$ cat src/rtl/sram_fifo_pkg.sv
// -----------------------------------------------------------------------------
// sram_fifo_pkg
// Shared sizing for the 64x8 dual-port SRAM and the FIFO controller that sits in
// front of it. Imported by the controller, the SRAM model and benches so that
// every user agrees on data width, address width and depth.
//   DW         : data width (bits)
//   AW         : address width (bits)
//   DEPTH      : number of entries, always 2**AW
//   addr_t     : SRAM address / FIFO pointer type
//   data_t     : SRAM word type
//   count_t    : occupancy type, wide enough to hold 0..DEPTH
//   FULL_COUNT : occupancy value that means "full"
// -----------------------------------------------------------------------------
package sram_fifo_pkg;

  localparam int DW    = 8;
  localparam int AW    = 6;
  localparam int DEPTH = 2 ** AW;

  typedef logic [AW-1:0] addr_t;
  typedef logic [DW-1:0] data_t;
  typedef logic [AW:0]   count_t;

  localparam count_t FULL_COUNT = count_t'(DEPTH);

endpackage

$ cat src/rtl/sram_fifo_ctrl.sv
// -----------------------------------------------------------------------------
// sram_fifo_ctrl
// Turns the 64x8 dual-port SRAM into a first-word-fall-through FIFO. Port A is
// the write port, port B is read-only and its registered q_b is the FIFO head.
// The controller hides the one-cycle read latency by always presenting the
// address of the next head on addr_b, and holds rd_valid low for one cycle
// when the new head is being written at the same edge.
// Ports:
//   clk        : clock, rising edge
//   reset      : synchronous active-low reset
//   wr_valid   : producer has wr_data
//   wr_ready   : FIFO can accept a push (registered)
//   wr_data    : push data
//   rd_valid   : rd_data holds the valid head entry (registered)
//   rd_ready   : consumer accepts the head
//   rd_data    : head data, straight from ram_q_b
//   count      : occupancy, 0..DEPTH
//   ram_data_a : to SRAM data_a (equals wr_data)
//   ram_addr_a : to SRAM addr_a (write pointer)
//   ram_we_a   : to SRAM we_a (push)
//   ram_addr_b : to SRAM addr_b (next head address)
//   ram_we_b   : to SRAM we_b, tied low
//   ram_q_b    : from SRAM q_b
// -----------------------------------------------------------------------------
module sram_fifo_ctrl
  import sram_fifo_pkg::*;
(
  input  logic          clk,
  input  logic          reset,
  input  logic          wr_valid,
  output logic          wr_ready,
  input  logic [DW-1:0] wr_data,
  output logic          rd_valid,
  input  logic          rd_ready,
  output logic [DW-1:0] rd_data,
  output logic [AW:0]   count,
  output logic [DW-1:0] ram_data_a,
  output logic [AW-1:0] ram_addr_a,
  output logic          ram_we_a,
  output logic [AW-1:0] ram_addr_b,
  output logic          ram_we_b,
  input  logic [DW-1:0] ram_q_b
);

  addr_t  wr_ptr_q, wr_ptr_d;
  addr_t  rd_ptr_q, rd_ptr_d;
  count_t count_q, count_d;
  logic   rd_valid_q, rd_valid_d;
  logic   wr_ready_q, wr_ready_d;
  logic   push, pop;

  // Handshakes and next-state values. Reset is folded into push/pop so that
  // no SRAM write or pointer advance happens while reset is asserted. A full
  // FIFO refuses a push even if a pop happens at the same edge, because
  // wr_ready only reflects the registered occupancy. The head is only valid
  // after an edge if the entry it points at was not written at that edge,
  // since port B cannot see that word until the following edge.
  always_comb begin
    push = wr_valid && wr_ready_q && reset;
    pop  = rd_valid_q && rd_ready && reset;

    wr_ptr_d = push ? wr_ptr_q + addr_t'(1) : wr_ptr_q;
    rd_ptr_d = pop  ? rd_ptr_q + addr_t'(1) : rd_ptr_q;

    count_d = count_q;
    if (push && !pop) begin
      count_d = count_q + count_t'(1);
    end else if (pop && !push) begin
      count_d = count_q - count_t'(1);
    end

    wr_ready_d = (count_d != FULL_COUNT);
    rd_valid_d = (count_d != '0) && !(push && (wr_ptr_q == rd_ptr_d));
  end

  // All controller state, with synchronous active-low reset. Reset leaves the
  // FIFO empty and ready; SRAM contents are simply abandoned.
  always_ff @(posedge clk) begin
    if (!reset) begin
      wr_ptr_q   <= '0;
      rd_ptr_q   <= '0;
      count_q    <= '0;
      rd_valid_q <= 1'b0;
      wr_ready_q <= 1'b1;
    end else begin
      wr_ptr_q   <= wr_ptr_d;
      rd_ptr_q   <= rd_ptr_d;
      count_q    <= count_d;
      rd_valid_q <= rd_valid_d;
      wr_ready_q <= wr_ready_d;
    end
  end

  // Port B is addressed with the pointer the head will have after this edge,
  // so q_b always holds the current head one edge later. While the consumer
  // stalls, the address is constant and rd_data stays put.
  assign ram_addr_b = rd_ptr_d;
  assign ram_we_b   = 1'b0;
  assign rd_data    = ram_q_b;

  assign ram_data_a = wr_data;
  assign ram_addr_a = wr_ptr_q;
  assign ram_we_a   = push;

  assign wr_ready = wr_ready_q;
  assign rd_valid = rd_valid_q;
  assign count    = count_q;

endmodule

$ cat config.mk
export PLATFORM = asap7
export DESIGN_NAME = sram_fifo_ctrl
export DESIGN_NICKNAME = d
export VERILOG_FILES = /design/src/rtl/sram_fifo_pkg.sv /design/src/rtl/sram_fifo_ctrl.sv
export SDC_FILE = /design/constraint.sdc
export NUM_CORES = 1
export LEC_CHECK = 0
export BUFFER_PORTS_ARGS = -buffer_cell BUFx4_ASAP7_75t_R
export CAP_MARGIN = 10
export CORE_MARGIN = 1
export CORE_UTILIZATION = 51
export CORNER = BC
export DETAILED_ROUTE_END_ITERATION = 7
export PLACE_DENSITY = 0.81
export SLEW_MARGIN = 20
export SYNTH_ARGS = -nofsm -noshare
export SYNTH_HDL_FRONTEND = slang
export SYNTH_SLANG_ARGS = --single-unit
$ cat constraint.sdc
# times in ps, capacitances in fF
create_clock -name clk -period 250 [get_ports clk]
set_input_delay 25 -clock clk [delete_from_list [all_inputs] [get_ports clk]]
set_output_delay 25 -clock clk [all_outputs]
set_load 2 [all_outputs]
# After elaboration in Yosys (flattened, before gate mapping)
# Cells that the tools add are included.
# totals
reg_bits	21
input_bits	20
# op_classes
addsub	4
n_eq_ne	2
mux	3
n_reduce_logical	12
# op_table
operator	count
$mux W7	2
$add A6 B1 Y6 const B	2
$logic_and A1 B1 Y1	8
$add A7 B1 Y7 const B	1
$ne A7 B7 Y1 const B	1
$reduce_bool A7 Y1	1
$sub A7 B1 Y7 const B	1
$eq A6 B6 Y1	1
$mux W6	1
$logic_not A1 Y1	3

# Logic depth before layout (Yosys ltp)
# Gate-level depths: netlist of run 1.
# logic_depth
word_depth	8
mapped_depth	7
ltp_nobuf	6

# Least setup slack after synthesis of run 1
# OpenSTA, ideal clock, no wires.
# synth_path
kind	reg-to-reg
startpoint	register rd_valid_q (netlist: rd_valid)
endpoint	register wr_ready_q (netlist: wr_ready)
t_arrival_ps	178.0
required_time_ps	235.7
setup_slack_ps	57.6
path_stages_with_launch	8
period_less_slack_ps	192.4
path_cell_list	DFFHQNx1 > BUFx4f > INVx4 > OA211x2 > AND4x2 > OR3x1 > OA211x2 > NAND3x1
# synth_via
elab_chain_cells	6
elab_cells_between_ends	8
classes_between	eq/ne (1); mux (2); reduce/logical (5)
# synth_rtl
element	line	text
start: declaration	sram_fifo_ctrl.sv:48	logic rd_valid_q, rd_valid_d;
start signal: assignment	sram_fifo_ctrl.sv:89	rd_valid_q <= rd_valid_d;
$logic_and A1 B1 Y1 * (2 in series)	sram_fifo_ctrl.sv:60	pop = rd_valid_q && rd_ready && reset;
$logic_and A1 B1 Y1 or $logic_not A1 Y1 (tied branches)	sram_fifo_ctrl.sv:68, sram_fifo_ctrl.sv:66	
$mux W7 or $logic_and A1 B1 Y1 (tied branches)	sram_fifo_ctrl.sv:68, sram_fifo_ctrl.sv:66	
$mux W7 *	sram_fifo_ctrl.sv:66	if (push && !pop) begin
$ne A7 B7 Y1 *	sram_fifo_ctrl.sv:72	wr_ready_d = (count_d != FULL_COUNT);
end signal: assignment	sram_fifo_ctrl.sv:90	wr_ready_q <= wr_ready_d;
end: declaration	sram_fifo_ctrl.sv:49	logic wr_ready_q, wr_ready_d;
# Mark *: on every way between the ends. The rest lies on a longest branch, timed or not.
# A chain may end at the register's enable or synchronous reset.

# Worst setup path in the final report of run 1
# layout_path
startpoint	register rd_valid_q (netlist: rd_valid)
endpoint	output port ram_addr_b[3]
# layout_via
elab_chain_cells	3
# layout_rtl
element	line	text
$logic_and A1 B1 Y1 (2 in series)	sram_fifo_ctrl.sv:60	
$mux W6	sram_fifo_ctrl.sv:63	rd_ptr_d = pop ? rd_ptr_q + addr_t'(1) : rd_ptr_q;
end: declaration	sram_fifo_ctrl.sv:40	output logic [AW-1:0] ram_addr_b,
# No other way between the ends.

==> Flow_metrics.wiki, run 1 <==
{| class="wikitable"
! Metric !! Value
|-
| Layout Area Growth over Synthesis || 12.0%
|-
| CP startpoint kind || flip-flop
|-
| Core area || 39.6 um^2
|-
| Antenna diodes || 0
|-
| Slowest stage delay, CP || 64 ps
|-
| Setup repair after global routing missed its margin || false
|-
| Maximum Capacitance Violations || 0
|-
| Hold/Removal Path Class || in -> reg
|-
| Number of slew-limit violations in the final report || 0
|-
| Global-route wire length before repair || ~600 um
|-
| Most common cell after layout, fill and taps aside || BUFx4
|-
| Number of placement rows || 23
|-
| Critical path class || reg -> out
|-
| Worst slew margin relative to its limit || 80.4%
|-
| Warning count from the yosys run || 1
|-
| Worst r2r path cells || 6
|-
| Share of synthesized area occupied by flip-flops and latches || between 20% and 30%
|-
| Final estimated routing congestion in global placement || 0.488
|-
| Num CTS Buffers || 3
|-
| Drt total wl || 364 um
|-
| Setup fix buffers added after clock tree synthesis || 0
|-
| Floorplan die width || 8.45 um
|-
| Top cell type by total area after synthesis || DFFHQNx1
|-
| Cells traversed along the worst timing path || OR4x1 > OR2x2 > XOR2x2 > BUFx4
|-
| DIE HEIGHT || 8.45 um
|-
| Highest fanout seen on the critical path || 7
|-
| Number of sinks driven by the clock tree || 21
|-
| Primary flip-flop cell chosen by synthesis mapping || DFFHQNx1
|-
| Post-route setup TNS || 0 ps
|-
| Max Buffers Root-to-Sink || 2
|-
| Clock period minus worst slack || 227 ps
|-
| Cts repair resizes || 0
|-
| Launching element of the worst setup path || rd_valid
|-
| Pin count of the biggest net entering global routing || 26
|-
| Detailed-routing iteration count for the pre-antenna-repair pass || 2
|-
| Number of failing hold endpoints at the final stage || 0
|-
| Total Die Area || 71.4 um^2
|-
| Worst ir drop on vdd || about 3600 uV
|-
| Data arrival, critical path || 202 ps
|-
| Cell with the largest stage delay on the worst path || DFFHQNx1
|-
| Fraction of final layout cells with drive strength greater than 1 || 49.7%
|-
| Non-Filler Cell Area, Final || 23.8 um^2
|-
| Post-synthesis register bit count || 21
|-
| Number of buffers added on ports || 25
|-
| CTS clk-pin slew, worst paths || approximately 29 ps
|-
| Final count of negative-setup-slack endpoints || 0
|-
| Power per unit of standard cell area || 12,500 mW/mm^2
|-
| Mapped Area || around 21 um^2
|-
| Setup slack of the most critical reg-to-reg path || 37 ps
|-
| Total number of vias || 1,398
|-
| Detailed router's first-iteration violation count || 23
|-
| Wirelength per Cell || 1.63 um
|-
| Share of Yosys cell area claimed by the top area cell type || 28.8%
|-
| Via count of the first global-routing pass || 1,401
|-
| Reg-to-reg critical path startpoint || rd_valid
|-
| Peak Freq || around 4400 MHz
|-
| Top-Level Pins || 59
|-
| Timing endpoint of the critical path || ram_addr_b[3]
|-
| CP Capture Type || output port
|-
| Via density per instance || 6.27
|-
| Buf/Inv on CP || 1
|-
| Setup clock skew after layout || 3.43 ps
|-
| TritonCTS clock tree || done
|-
| Overall power consumption || 296 uW
|-
| DPL Wire Length || 301 um
|-
| Reg-to-reg critical path endpoint || wr_ready
|-
| Stages on worst setup path || 4
|-
| Least-Margin Pin Slew || 62.6 ps
|-
| DRC || 0
|-
| GRT Total Usage || 6.70%
|-
| Largest cells by area after synthesis || DFFHQNx1 29%, XNOR2x2 11%, AND2x2 8.2%
|-
| Commonest cells after routing, fill and taps aside || 25 x BUFx4, 21 x DFFHQNx1, 20 x AND2x2
|-
| Clock network latency to the later pin of the worst-skew pair || 36 ps
|-
| Net count after synthesis || 191
|-
| Count of nets left with antenna violations after detail routing || 0
|-
| CTS H-tree depth || 1
|-
| Net count of the finished layout || a little under 200
|-
| CTS root buffer || BUFx2
|-
| Final period util || 90.8%
|-
| Placed standard-cell area || 23.3 um^2
|-
| Hold bufs inserted after CTS || 0
|-
| Mapped Cells || 171
|-
| Remaining Overflow, GRT || 0
|-
| Data required time at the worst endpoint || 225 ps
|-
| Leakage power figure || between 15 and 20 nW
|-
| Status || completed
|-
| Filler Cell Count || 221
|-
| Distinct cell type count after synthesis || 37
|-
| Async SR Flop Fraction || 0%
|-
| Synthesized area per cell || ~0.12 um^2
|-
| Initial Util || 53.6%
|-
| Delay-heaviest family, CP || flip-flops
|}
flip-flops by register name, indices dropped and copies added, names as in the netlist:
signal      flops
rd_valid        1
rd_ptr_q        6
count           7
wr_ready        1
ram_addr_a      6
through the flow:
stage / util [%] / hold WS, ps / setup WS (ps) / cells
6_report: 60.1 / 14.6 / 23.0 / 223
5_1_grt: 60.1 / 14.5 / 14.8 / 223
4_1_cts: 60.1 / 13.1 / 21.7 / 223
3_5_place_dp: 59.0 / 48.7 / 36.0 / 219
3_3_place_gp: 59.0 / 47.9 / 38.1 / 219
2_1_floorplan: - / 45.8 / 57.6 / 171
kinds of logic after synthesis:
kind of cell / after synthesis / share of synthesized area, %
AOI/OAI and AO/OA: 26 / 16.3
DFF: 21 / 28.8
buffers and inverters: 43 / 12.8
and+or+nand+nor: 62 / 28.1
xor gates and xnor gates: 18 / 13.7
other: 1 / 0.206
layout make-up:
cell class / instances / area [um^2] / area share, %
Tap cell: 46 / 1.34 / 5.64
Timing Repair Buffer: 25 / 2.55 / 10.7
Multi-Input combinational cell: 106 / 12.3 / 51.9
Inverter: 20 / 0.933 / 3.92
Clock buffer: 4 / 0.452 / 1.90
Tie cell: 1 / 0.0437 / 0.184
Sequential cell: 21 / 6.12 / 25.8
report_power, final:
| group | internal [mW] | switching, mW | leakage [nW] |
|---|---|---|---|
| registers | 0.134 | 0.0104 | 3.41 |
| clock network | 0.0435 | 0.0415 | 0.359 |
| logic | 0.0383 | 0.0287 | 12.6 |
synth_stat cells, types with 2 or more instances:
cell / n
AO211x2: 3
AND2x4: 3
AO21x1: 7
NOR2x1: 2
NAND2x1: 4
OAI21x1: 3
OA21x2: 2
AND3x1: 13
DFFHQNx1: 21
AND2x2: 20
XNOR2x2: 14
OR2x2: 3
BUFx2: 21
OA211x2: 4
INVx1: 18
XOR2x2: 3
AND5x1: 2
AND4x1: 2
OR4x1: 3
OR3x1: 6
routing by layer:
layer | routed length, um | GRT usage, % | vias to the layer above
M3 | 164 | 13.2 | 56
M7 | 0 | 0 | -
M2 | 123 | 12.0 | 735
M6 | 0 | 0.0936 | 0
M5 | 32 | 3.59 | 2
M4 | 43 | 4.26 | 48
M1 | - | - | 557
worst min-delay path by stage:
stage	slack [ps]	from	cells after the start	endpoint
4_1_cts	13	reset	2	wr_ready
3_3_place_gp	48	ram_addr_a[2]	2	ram_addr_a[2]
2_1_floorplan	46	count[4]	2	count[4]
6_report	15	reset	2	wr_ready
5_1_grt	14	reset	2	wr_ready
3_5_place_dp	49	count[4]	2	count[4]
No activity file was read; power rests on OpenSTA's default activity.
==> inputs of run 2 (changes only) <==
--- a/config.mk
+++ b/config.mk
@@ -7,11 +7,13 @@
 export LEC_CHECK = 0
 export BUFFER_PORTS_ARGS = -buffer_cell BUFx4_ASAP7_75t_R
 export CAP_MARGIN = 10
+export CELL_PAD_IN_SITES_DETAIL_PLACEMENT = 0
+export CELL_PAD_IN_SITES_GLOBAL_PLACEMENT = 1
 export CORE_MARGIN = 1
-export CORE_UTILIZATION = 51
+export CORE_UTILIZATION = 38
 export CORNER = BC
 export DETAILED_ROUTE_END_ITERATION = 7
-export PLACE_DENSITY = 0.81
+export PLACE_DENSITY_LB_ADDON = 0.1
 export SLEW_MARGIN = 20
 export SYNTH_ARGS = -nofsm -noshare
 export SYNTH_HDL_FRONTEND = slang
==> run 2 against run 1 <==
  * Die area up 26%
  * Critical path depth unchanged
  * Sequential power about the same
  * Wire length up 3.8%
  * Worst hold slack better by 0.57 ps
  * Cell area up 0.31%
  * Setup slack worse by 0.90 ps
  * First-iteration DRC count down 57%
  * Largest cell class unchanged
  * Largest power group unchanged
==> Flow_metrics.wiki, run 2 (synthesized netlist as in run 1, its figures left out) <==
{| class="wikitable"
! Metric !! Value
|-
| Filler-free cell count of the finished design || 231 (was 223)
|-
| Detailed-routing iteration count for the pre-antenna-repair pass || 2 (unchanged)
|-
| Cells traversed along the worst timing path || OR4x1 > OR2x2 > XOR2x2 > BUFx4 (unchanged)
|-
| Global-route track usage on M3 || 8.81% (was 13.2%)
|-
| Peak Freq || 4390 MHz (was 4400 MHz)
|-
| Setup clock skew after layout || 2.79 ps (was 3.43 ps)
|-
| Total number of vias || 1,373 (was 1,398)
|-
| Setup slack of the most critical reg-to-reg path || 38 ps (was 37 ps)
|-
| Post-route setup TNS || 0 ps (unchanged)
|-
| Reg-to-reg critical path startpoint || rd_valid (unchanged)
|-
| Number of slew-limit violations in the final report || 0 (unchanged)
|-
| Final period util || 91.2% (was 90.8%)
|-
| CP startpoint kind || flip-flop (unchanged)
|-
| Cts repair resizes || 0 (unchanged)
|-
| Highest fanout seen on the critical path || 7 (unchanged)
|-
| Hold/Removal Path Class || in -> reg (unchanged)
|-
| Number of buffers added on ports || 25 (unchanged)
|-
| Routed length on M4 || 40 um (was 43 um)
|-
| Net count of the finished layout || 198 (unchanged)
|-
| Routing usage on M2 || 12.2% (was 12.0%)
|-
| Data arrival, critical path || 203 ps (was 202 ps)
|-
| Worst slack on hold paths || 15.1 ps (was 14.6 ps)
|-
| DRC || 0 (unchanged)
|-
| Max reg flops || 7 (unchanged)
|-
| Clock network latency to the later pin of the worst-skew pair || 34 ps (was 36 ps)
|-
| Core area || 53.9 um^2 (was 39.6 um^2)
|-
| Hold bufs inserted after CTS || 0 (unchanged)
|-
| Data required time at the worst endpoint || 225 ps (about the same)
|-
| Power per unit of standard cell area || 11,500 mW/mm^2 (was 12,500 mW/mm^2)
|-
| Leakage power figure || 16.2 nW (was 16.4 nW)
|-
| Via count of the first global-routing pass || 1,304 (was 1,401)
|-
| Worst ir drop on vdd || 2430 uV (was 3630 uV)
|-
| Non-Filler Cell Area, Final || 23.9 um^2 (was 23.8 um^2)
|-
| Final estimated routing congestion in global placement || 0.496 (was 0.488)
|-
| CTS clk-pin slew, worst paths || 28 ps (was 29 ps)
|-
| Pin count of the biggest net entering global routing || 26 (unchanged)
|-
| Total Die Area || 89.8 um^2 (was 71.4 um^2)
|-
| Filler Cell Count || 294 (was 221)
|-
| CTS root buffer || BUFx2 (unchanged)
|-
| Number of failing hold endpoints at the final stage || 0 (unchanged)
|-
| DIE HEIGHT || 9.47 um (was 8.45 um)
|-
| Least-Margin Pin Slew || 64.6 ps (was 62.6 ps)
|-
| Final count of negative-setup-slack endpoints || 0 (unchanged)
|-
| Wirelength per Cell || 1.64 um (was 1.63 um)
|-
| Number of sinks driven by the clock tree || 21 (unchanged)
|-
| Fraction of final layout cells with drive strength greater than 1 || 49.7% (unchanged)
|-
| Overall power consumption || 274 uW (was 296 uW)
|-
| Antenna diodes || 0 (unchanged)
|-
| Placed standard-cell area || 23.6 um^2 (was 23.3 um^2)
|-
| CTS H-tree depth || 1 (unchanged)
|-
| CP Capture Type || output port (unchanged)
|-
| Slowest stage delay, CP || 65 ps (was 64 ps)
|-
| Remaining Overflow, GRT || 0 (unchanged)
|-
| M2 Wirelength || 162 um (was 123 um)
|-
| DPL Wire Length || 300 um (was 301 um)
|-
| Num CTS Buffers || 3 (unchanged)
|-
| Commonest cells after routing, fill and taps aside || 25 x BUFx4, 21 x DFFHQNx1, 20 x AND2x2 (unchanged)
|-
| Top-Level Pins || 59 (unchanged)
|-
| M3 routed wirelength || 148 um (was 164 um)
|-
| Setup Slack @ Placement || 35.7 ps (was 36.0 ps)
|-
| Launch point of the worst hold path || reset (unchanged)
|-
| M4 routing resource usage after global routing || 2.91% (was 4.26%)
|-
| Cell with the largest stage delay on the worst path || DFFHQNx1 (unchanged)
|-
| Setup repair after global routing missed its margin || false (unchanged)
|-
| Floorplan die width || 9.47 um (was 8.45 um)
|-
| TritonCTS clock tree || done (unchanged)
|-
| Count of nets left with antenna violations after detail routing || 0 (unchanged)
|-
| Number of placement rows || 27 (was 23)
|-
| Multi-input combinational cell area || 12.3 um^2 (unchanged)
|-
| Status || completed (unchanged)
|-
| Most common cell after layout, fill and taps aside || BUFx4 (unchanged)
|-
| Max Buffers Root-to-Sink || 2 (unchanged)
|-
| GRT Total Usage || 5.37% (was 6.70%)
|-
| Detailed router's first-iteration violation count || 10 (was 23)
|-
| Finished Core Util || 44.2% (was 60.1%)
|-
| Final setup slack of the worst path || 22.1 ps (was 23.0 ps)
|-
| Setup fix buffers added after clock tree synthesis || 0 (unchanged)
|-
| Placed cell count || 227 (was 219)
|-
| Via density per instance || 5.94 (was 6.27)
|-
| Drt total wl || 378 um (was 364 um)
|-
| Initial Util || 39.4% (was 53.6%)
|-
| Worst slew margin relative to its limit || 79.8% (was 80.4%)
|-
| Maximum Capacitance Violations || 0 (unchanged)
|-
| Layout Area Growth over Synthesis || 12.4% (was 12.0%)
|-
| Launching element of the worst setup path || rd_valid (unchanged)
|-
| Busiest metal layer after global routing || M2 (was M3)
|-
| Global-route wire length before repair || 621 um (was 600 um)
|-
| Critical path class || reg -> out (unchanged)
|-
| Register cell area after layout || 6.12 um^2 (unchanged)
|-
| Clock period minus worst slack || 228 ps (was 227 ps)
|}
==> run 2: final timing paths <==
path,to,cells past startpoint
setup / recovery,ram_addr_b[3],4
hold / removal,wr_ready,2
hold reg to reg,ram_addr_a[2],2
setup reg to reg,wr_ready,6
==> run 2: power breakdown <==
group	total, mW	internal [mW]	switching, mW
clock network	0.0619	0.0215	0.0404
logic	0.0669	0.0383	0.0286
registers	0.145	0.134	0.0107
==> run 2: final cells by class <==
cell class              instances  share of cell area [%]
clock buffers                   4                    1.22
inverters                      20                    3.91
multi-input cells             106                    51.7
flip-flops and latches         21                    25.7
well taps                      54                    6.60
tie cells                       1                   0.183
repair buffers                 25                    10.7
==> run 2: worst max-delay path, delay by kind of cell, from the launching register on <==
kind                   cells  cell delay [ps]
buffers and inverters      1               18
XOR/XNOR                   1               25
flip-flops                 1               65
AND/OR/NAND/NOR            2               59
==> run 2: per-layer routing <==
layer,up-vias,share of wire (%)
M5,0,6.9
M2,709,43
M6,0,0
M7,-,0
M1,556,-
M3,67,39
M4,41,11
==> inputs of run 3 (changes only) <==
--- a/config.mk
+++ b/config.mk
@@ -5,12 +5,13 @@
 export SDC_FILE = /design/constraint.sdc
 export NUM_CORES = 1
 export LEC_CHECK = 0
+export ABC_AREA = 1
 export BUFFER_PORTS_ARGS = -buffer_cell BUFx4_ASAP7_75t_R
 export CAP_MARGIN = 10
 export CELL_PAD_IN_SITES_DETAIL_PLACEMENT = 0
 export CELL_PAD_IN_SITES_GLOBAL_PLACEMENT = 1
 export CORE_MARGIN = 1
-export CORE_UTILIZATION = 38
+export CORE_UTILIZATION = 40
 export CORNER = BC
 export DETAILED_ROUTE_END_ITERATION = 7
 export PLACE_DENSITY_LB_ADDON = 0.1
==> run 3 against run 2 <==
  * Clock skew increased by 0.34 ps
  * Non-clock buffer count is 5 higher
  * Wire length up 27%
  * Power rose by 41%
  * Sequential share of layout area is 4.2 points lower
  * First-iteration DRC count did not move
  * Core utilization grew 1.7 points
  * Cell area up 20%
  * Sequential cell count stayed put
  * Register-to-register slack about the same
  * Critical path depth grew 3
  * Count of clock-buffer cells in the layout unchanged
  * Critical endpoint is now ram_addr_b[5]
==> Flow_metrics.wiki, run 3 <==
{| class="wikitable"
! Metric !! Value
|-
| Wirelength per Cell || 1.70 um (was 1.64 um)
|-
| Number of buffers added on ports || 25 (unchanged)
|-
| Logic gate share of total power || 37.4% (was 24.5%)
|-
| Clock power share || 22.6% (about the same)
|-
| CTS clk-pin slew, worst paths || 28 ps (about the same)
|-
| Worst slew margin relative to its limit || 79.9% (was 79.8%)
|-
| Filler Cell Count || 352 (was 294)
|-
| M4 routing resource usage after global routing || 2.73% (was 2.91%)
|-
| Reg-to-reg critical path endpoint || rd_valid (was wr_ready)
|-
| Share of synthesized area occupied by flip-flops and latches || 23.9% (was 28.8%)
|-
| Worst path most repeated cell || NAND2x2
|-
| Number of failing hold endpoints at the final stage || 0 (unchanged)
|-
| Setup clock skew after layout || 3.13 ps (was 2.79 ps)
|-
| Floorplan die width || 10.0 um (was 9.47 um)
|-
| Largest cells by area after synthesis || DFFHQNx1 24%, NAND2x1 9.9%, NOR2x1 8.5% (was DFFHQNx1 29%, XNOR2x2 11%, AND2x2 8.2%)
|-
| Most common cell after layout, fill and taps aside || NAND2x1 (was BUFx4)
|-
| Area fraction in compound gates after synthesis || 13.8% (was 16.3%)
|-
| Clock period minus worst slack || 234 ps (was 228 ps)
|-
| Adder and majority cell fraction of the synthesized area || 0% (unchanged)
|-
| Power per unit of standard cell area || 13,500 mW/mm^2 (was 11,500 mW/mm^2)
|-
| Fraction of final layout cells with drive strength greater than 1 || 30.8% (was 49.7%)
|-
| Slowest stage delay, CP || 58 ps (was 65 ps)
|-
| Warning count from the yosys run || 1 (unchanged)
|-
| Mapped Area || 25.7 um^2 (was 21.2 um^2)
|-
| Total Die Area || 100 um^2 (was 89.8 um^2)
|-
| Setup fix buffers added after clock tree synthesis || 0 (unchanged)
|-
| Worst ir drop on vdd || 3110 uV (was 2430 uV)
|-
| Core area || 62.2 um^2 (was 53.9 um^2)
|-
| Routing usage on M2 || 13.9% (was 12.2%)
|-
| Cells traversed along the worst timing path || NOR2x1 > NAND2x2 > INVx1 > NAND2x2 > NOR2x2 > XNOR2x1 > BUFx4 (was OR4x1 > OR2x2 > XOR2x2 > BUFx4)
|-
| Top-Level Pins || 59 (unchanged)
|-
| Top cell type by total area after synthesis || DFFHQNx1 (unchanged)
|-
| Reported net switching power || 140 uW (was 79.7 uW)
|-
| Count of nets left with antenna violations after detail routing || 0 (unchanged)
|-
| Net count after synthesis || 235 (was 191)
|-
| Antenna diodes || 0 (unchanged)
|-
| Synthesized area per cell || 0.119 um^2 (was 0.124 um^2)
|-
| Final estimated routing congestion in global placement || 0.545 (was 0.496)
|-
| Cell with the largest stage delay on the worst path || DFFHQNx1 (unchanged)
|-
| Min-Delay Path Depth || 2 (unchanged)
|-
| Simple-gate area share of the yosys netlist || 43.5% (was 28.1%)
|-
| Clock network latency to the later pin of the worst-skew pair || 36 ps (was 34 ps)
|-
| Async SR Flop Fraction || 0% (unchanged)
|-
| Total number of vias || 1,623 (was 1,373)
|-
| Overall power consumption || 385 uW (was 274 uW)
|-
| DRC || 0 (unchanged)
|-
| Primary flip-flop cell chosen by synthesis mapping || DFFHQNx1 (unchanged)
|-
| Final period util || 93.5% (was 91.2%)
|-
| Launch point of the worst hold path || reset (unchanged)
|-
| Max reg flops || 7 (unchanged)
|-
| Commonest cells after routing, fill and taps aside || 29 x NAND2x1, 25 x NOR2x1, 25 x BUFx4 (was 25 x BUFx4, 21 x DFFHQNx1, 20 x AND2x2)
|-
| Status || completed (unchanged)
|-
| Share of Yosys cell area claimed by the top area cell type || 23.9% (was 28.8%)
|-
| Register cell area after layout || 6.12 um^2 (unchanged)
|-
| Setup repair after global routing missed its margin || false (unchanged)
|-
| Least-Margin Pin Slew || 64.4 ps (was 64.6 ps)
|-
| Distinct cell type count after synthesis || 26 (was 37)
|-
| CP Capture Type || output port (unchanged)
|-
| End point of the worst hold path || rd_ptr_q[1] (was wr_ready)
|-
| Layout Area Growth over Synthesis || 11.2% (was 12.4%)
|-
| Hold bufs inserted after CTS || 0 (unchanged)
|-
| GRT Total Usage || 6.15% (was 5.37%)
|-
| Num CTS Buffers || 3 (unchanged)
|-
| Delay-heaviest family, CP || simple AND/OR/NAND/NOR gates (was flip-flops)
|-
| CTS H-tree depth || 1 (unchanged)
|-
| Buf/Inv on CP || 2 (was 1)
|-
| Post-synthesis register bit count || 21 (unchanged)
|-
| Switching part of the total power || 36.3% (was 29.1%)
|-
| Share of total power in sequential cells || 40.0% (was 52.9%)
|-
| Setup slack of the most critical reg-to-reg path || 39 ps (was 38 ps)
|-
| Number of sinks driven by the clock tree || 21 (unchanged)
|-
| Share of the synthesized netlist area taken by xor and xnor gates || 5.68% (was 13.7%)
|-
| Drt total wl || 480 um (was 378 um)
|-
| Via count of the first global-routing pass || 1,616 (was 1,304)
|-
| Remaining Overflow, GRT || 0 (unchanged)
|-
| Maximum Capacitance Violations || 0 (unchanged)
|-
| CTS root buffer || BUFx2 (unchanged)
|-
| Post-route setup TNS || 0 ps (unchanged)
|-
| Data arrival, critical path || 209 ps (was 203 ps)
|-
| Multi-input combinational cell area || 16.2 um^2 (was 12.3 um^2)
|-
| Internal power contribution || 245 uW (was 194 uW)
|-
| Cts repair resizes || 0 (unchanged)
|-
| Data required time at the worst endpoint || 225 ps (about the same)
|-
| Hold/Removal Path Class || in -> reg (unchanged)
|-
| Dominant combinational cell family by area after synthesis || simple AND/OR/NAND/NOR gates (unchanged)
|-
| Number of slew-limit violations in the final report || 0 (unchanged)
|-
| Worst r2r path cells || 9 (was 6)
|-
| Global-route track usage on M3 || 10.8% (was 8.81%)
|-
| TritonCTS clock tree || done (unchanged)
|-
| Reg-to-reg critical path startpoint || rd_valid (unchanged)
|-
| Most frequent cell after synthesis || NAND2x1
|-
| Highest fanout seen on the critical path || 5 (was 7)
|-
| Net count of the finished layout || 245 (was 198)
|-
| Max Buffers Root-to-Sink || 2 (unchanged)
|-
| DIE HEIGHT || 10.0 um (was 9.47 um)
|-
| Launching element of the worst setup path || rd_ptr_q[2] (was rd_valid)
|-
| Initial Util || 41.3% (was 39.4%)
|-
| Mapped Cells || 215 (was 171)
|-
| Detailed router's first-iteration violation count || 10 (unchanged)
|-
| Detailed-routing iteration count for the pre-antenna-repair pass || 4 (was 2)
|-
| DPL Wire Length || 408 um (was 300 um)
|-
| Number of placement rows || 29 (was 27)
|-
| Busiest metal layer after global routing || M2 (unchanged)
|-
| Critical path class || reg -> out (unchanged)
|-
| Final count of negative-setup-slack endpoints || 0 (unchanged)
|-
| Pin count of the biggest net entering global routing || 15 (was 26)
|-
| Top cell types by occurrence after synthesis || 29 x NAND2x1, 25 x NOR2x1, 22 x INVx1, 21 x BUFx2, 21 x DFFHQNx1 (was 21 x BUFx2, 21 x DFFHQNx1, 20 x AND2x2, 18 x INVx1, 14 x XNOR2x2)
|-
| Via density per instance || 5.76 (was 5.94)
|-
| Peak Freq || 4280 MHz (was 4390 MHz)
|-
| CP startpoint kind || flip-flop (unchanged)
|-
| Global-route wire length before repair || 784 um (was 621 um)
|-
| Leakage power figure || 18.5 nW (was 16.2 nW)
|}
-- run 3: changes by cell type after synthesis, moves of 4 or more --
cell,delta
OA211x2,-4
AND2x2,-11
NOR2x1,+23
NOR2x2,+7
AOI21x1,+10
XNOR2x2,-13
NAND2x1,+25
OAI21x1,+11
OR3x1,-6
NAND2x2,+5
INVx1,+4
XOR2x2,+4
NAND3x1,+9
-- run 3: cell type report --
type                            count  area share (%)
Multi-Input combinational cell    144            56.6
Tie cell                            1           0.153
Timing Repair Buffer               30            10.5
Tap cell                           58            5.93
Clock buffer                        4            1.58
Sequential cell                    21            21.5
Inverter                           24            3.78
-- run 3: cell families after synthesis --
group / count (synthesis)
DFF: 21
other: 1
AOI/OAI and AO/OA: 32
buffers and inverters: 49
xor gates and xnor gates: 9
and+or+nand+nor: 103
-- run 3: power groups by stage --
stage / logic, mW / clock network, mW / registers, mW
finish: 0.144 / 0.0871 / 0.154
floorplan: 0.132 / 0 / 0.155
detailed placement: 0.145 / 0 / 0.159
global route: 0.151 / 0.0915 / 0.155
CTS: 0.145 / 0.0875 / 0.154
global placement: 0.144 / 0 / 0.159
-- run 3: stage by stage --
step	hold slack, ps	std cells	setup slack, ps	instance area, um^2	util (%)
3_5_place_dp	50.1	278	30.2	28.1	45.2
5_1_grt	13.1	282	7.21	28.5	45.9
2_1_floorplan	39.5	215	37.9	25.7	-
6_report	14.0	282	16.1	28.5	45.9
3_3_place_gp	50.1	278	32.9	28.1	45.2
4_1_cts	13.7	282	14.2	28.5	45.9
-- run 3: layer usage --
layer / up-vias / routed length, um
M7: - / 0
M6: 0 / 0
M5: 0 / 33
M4: 45 / 48
M3: 67 / 193
M2: 843 / 204
M1: 668 / -
-- run 3: how the worst max path moves through the flow --
stage / to / slack (ps) / depth (start not counted)
floorplan: rd_valid / 38 / 9
global placement: rd_valid / 33 / 10
detailed placement: rd_valid / 30 / 11
CTS: ram_addr_b[5] / 14 / 7
global route: ram_addr_b[5] / 7 / 7
finish: ram_addr_b[5] / 16 / 7
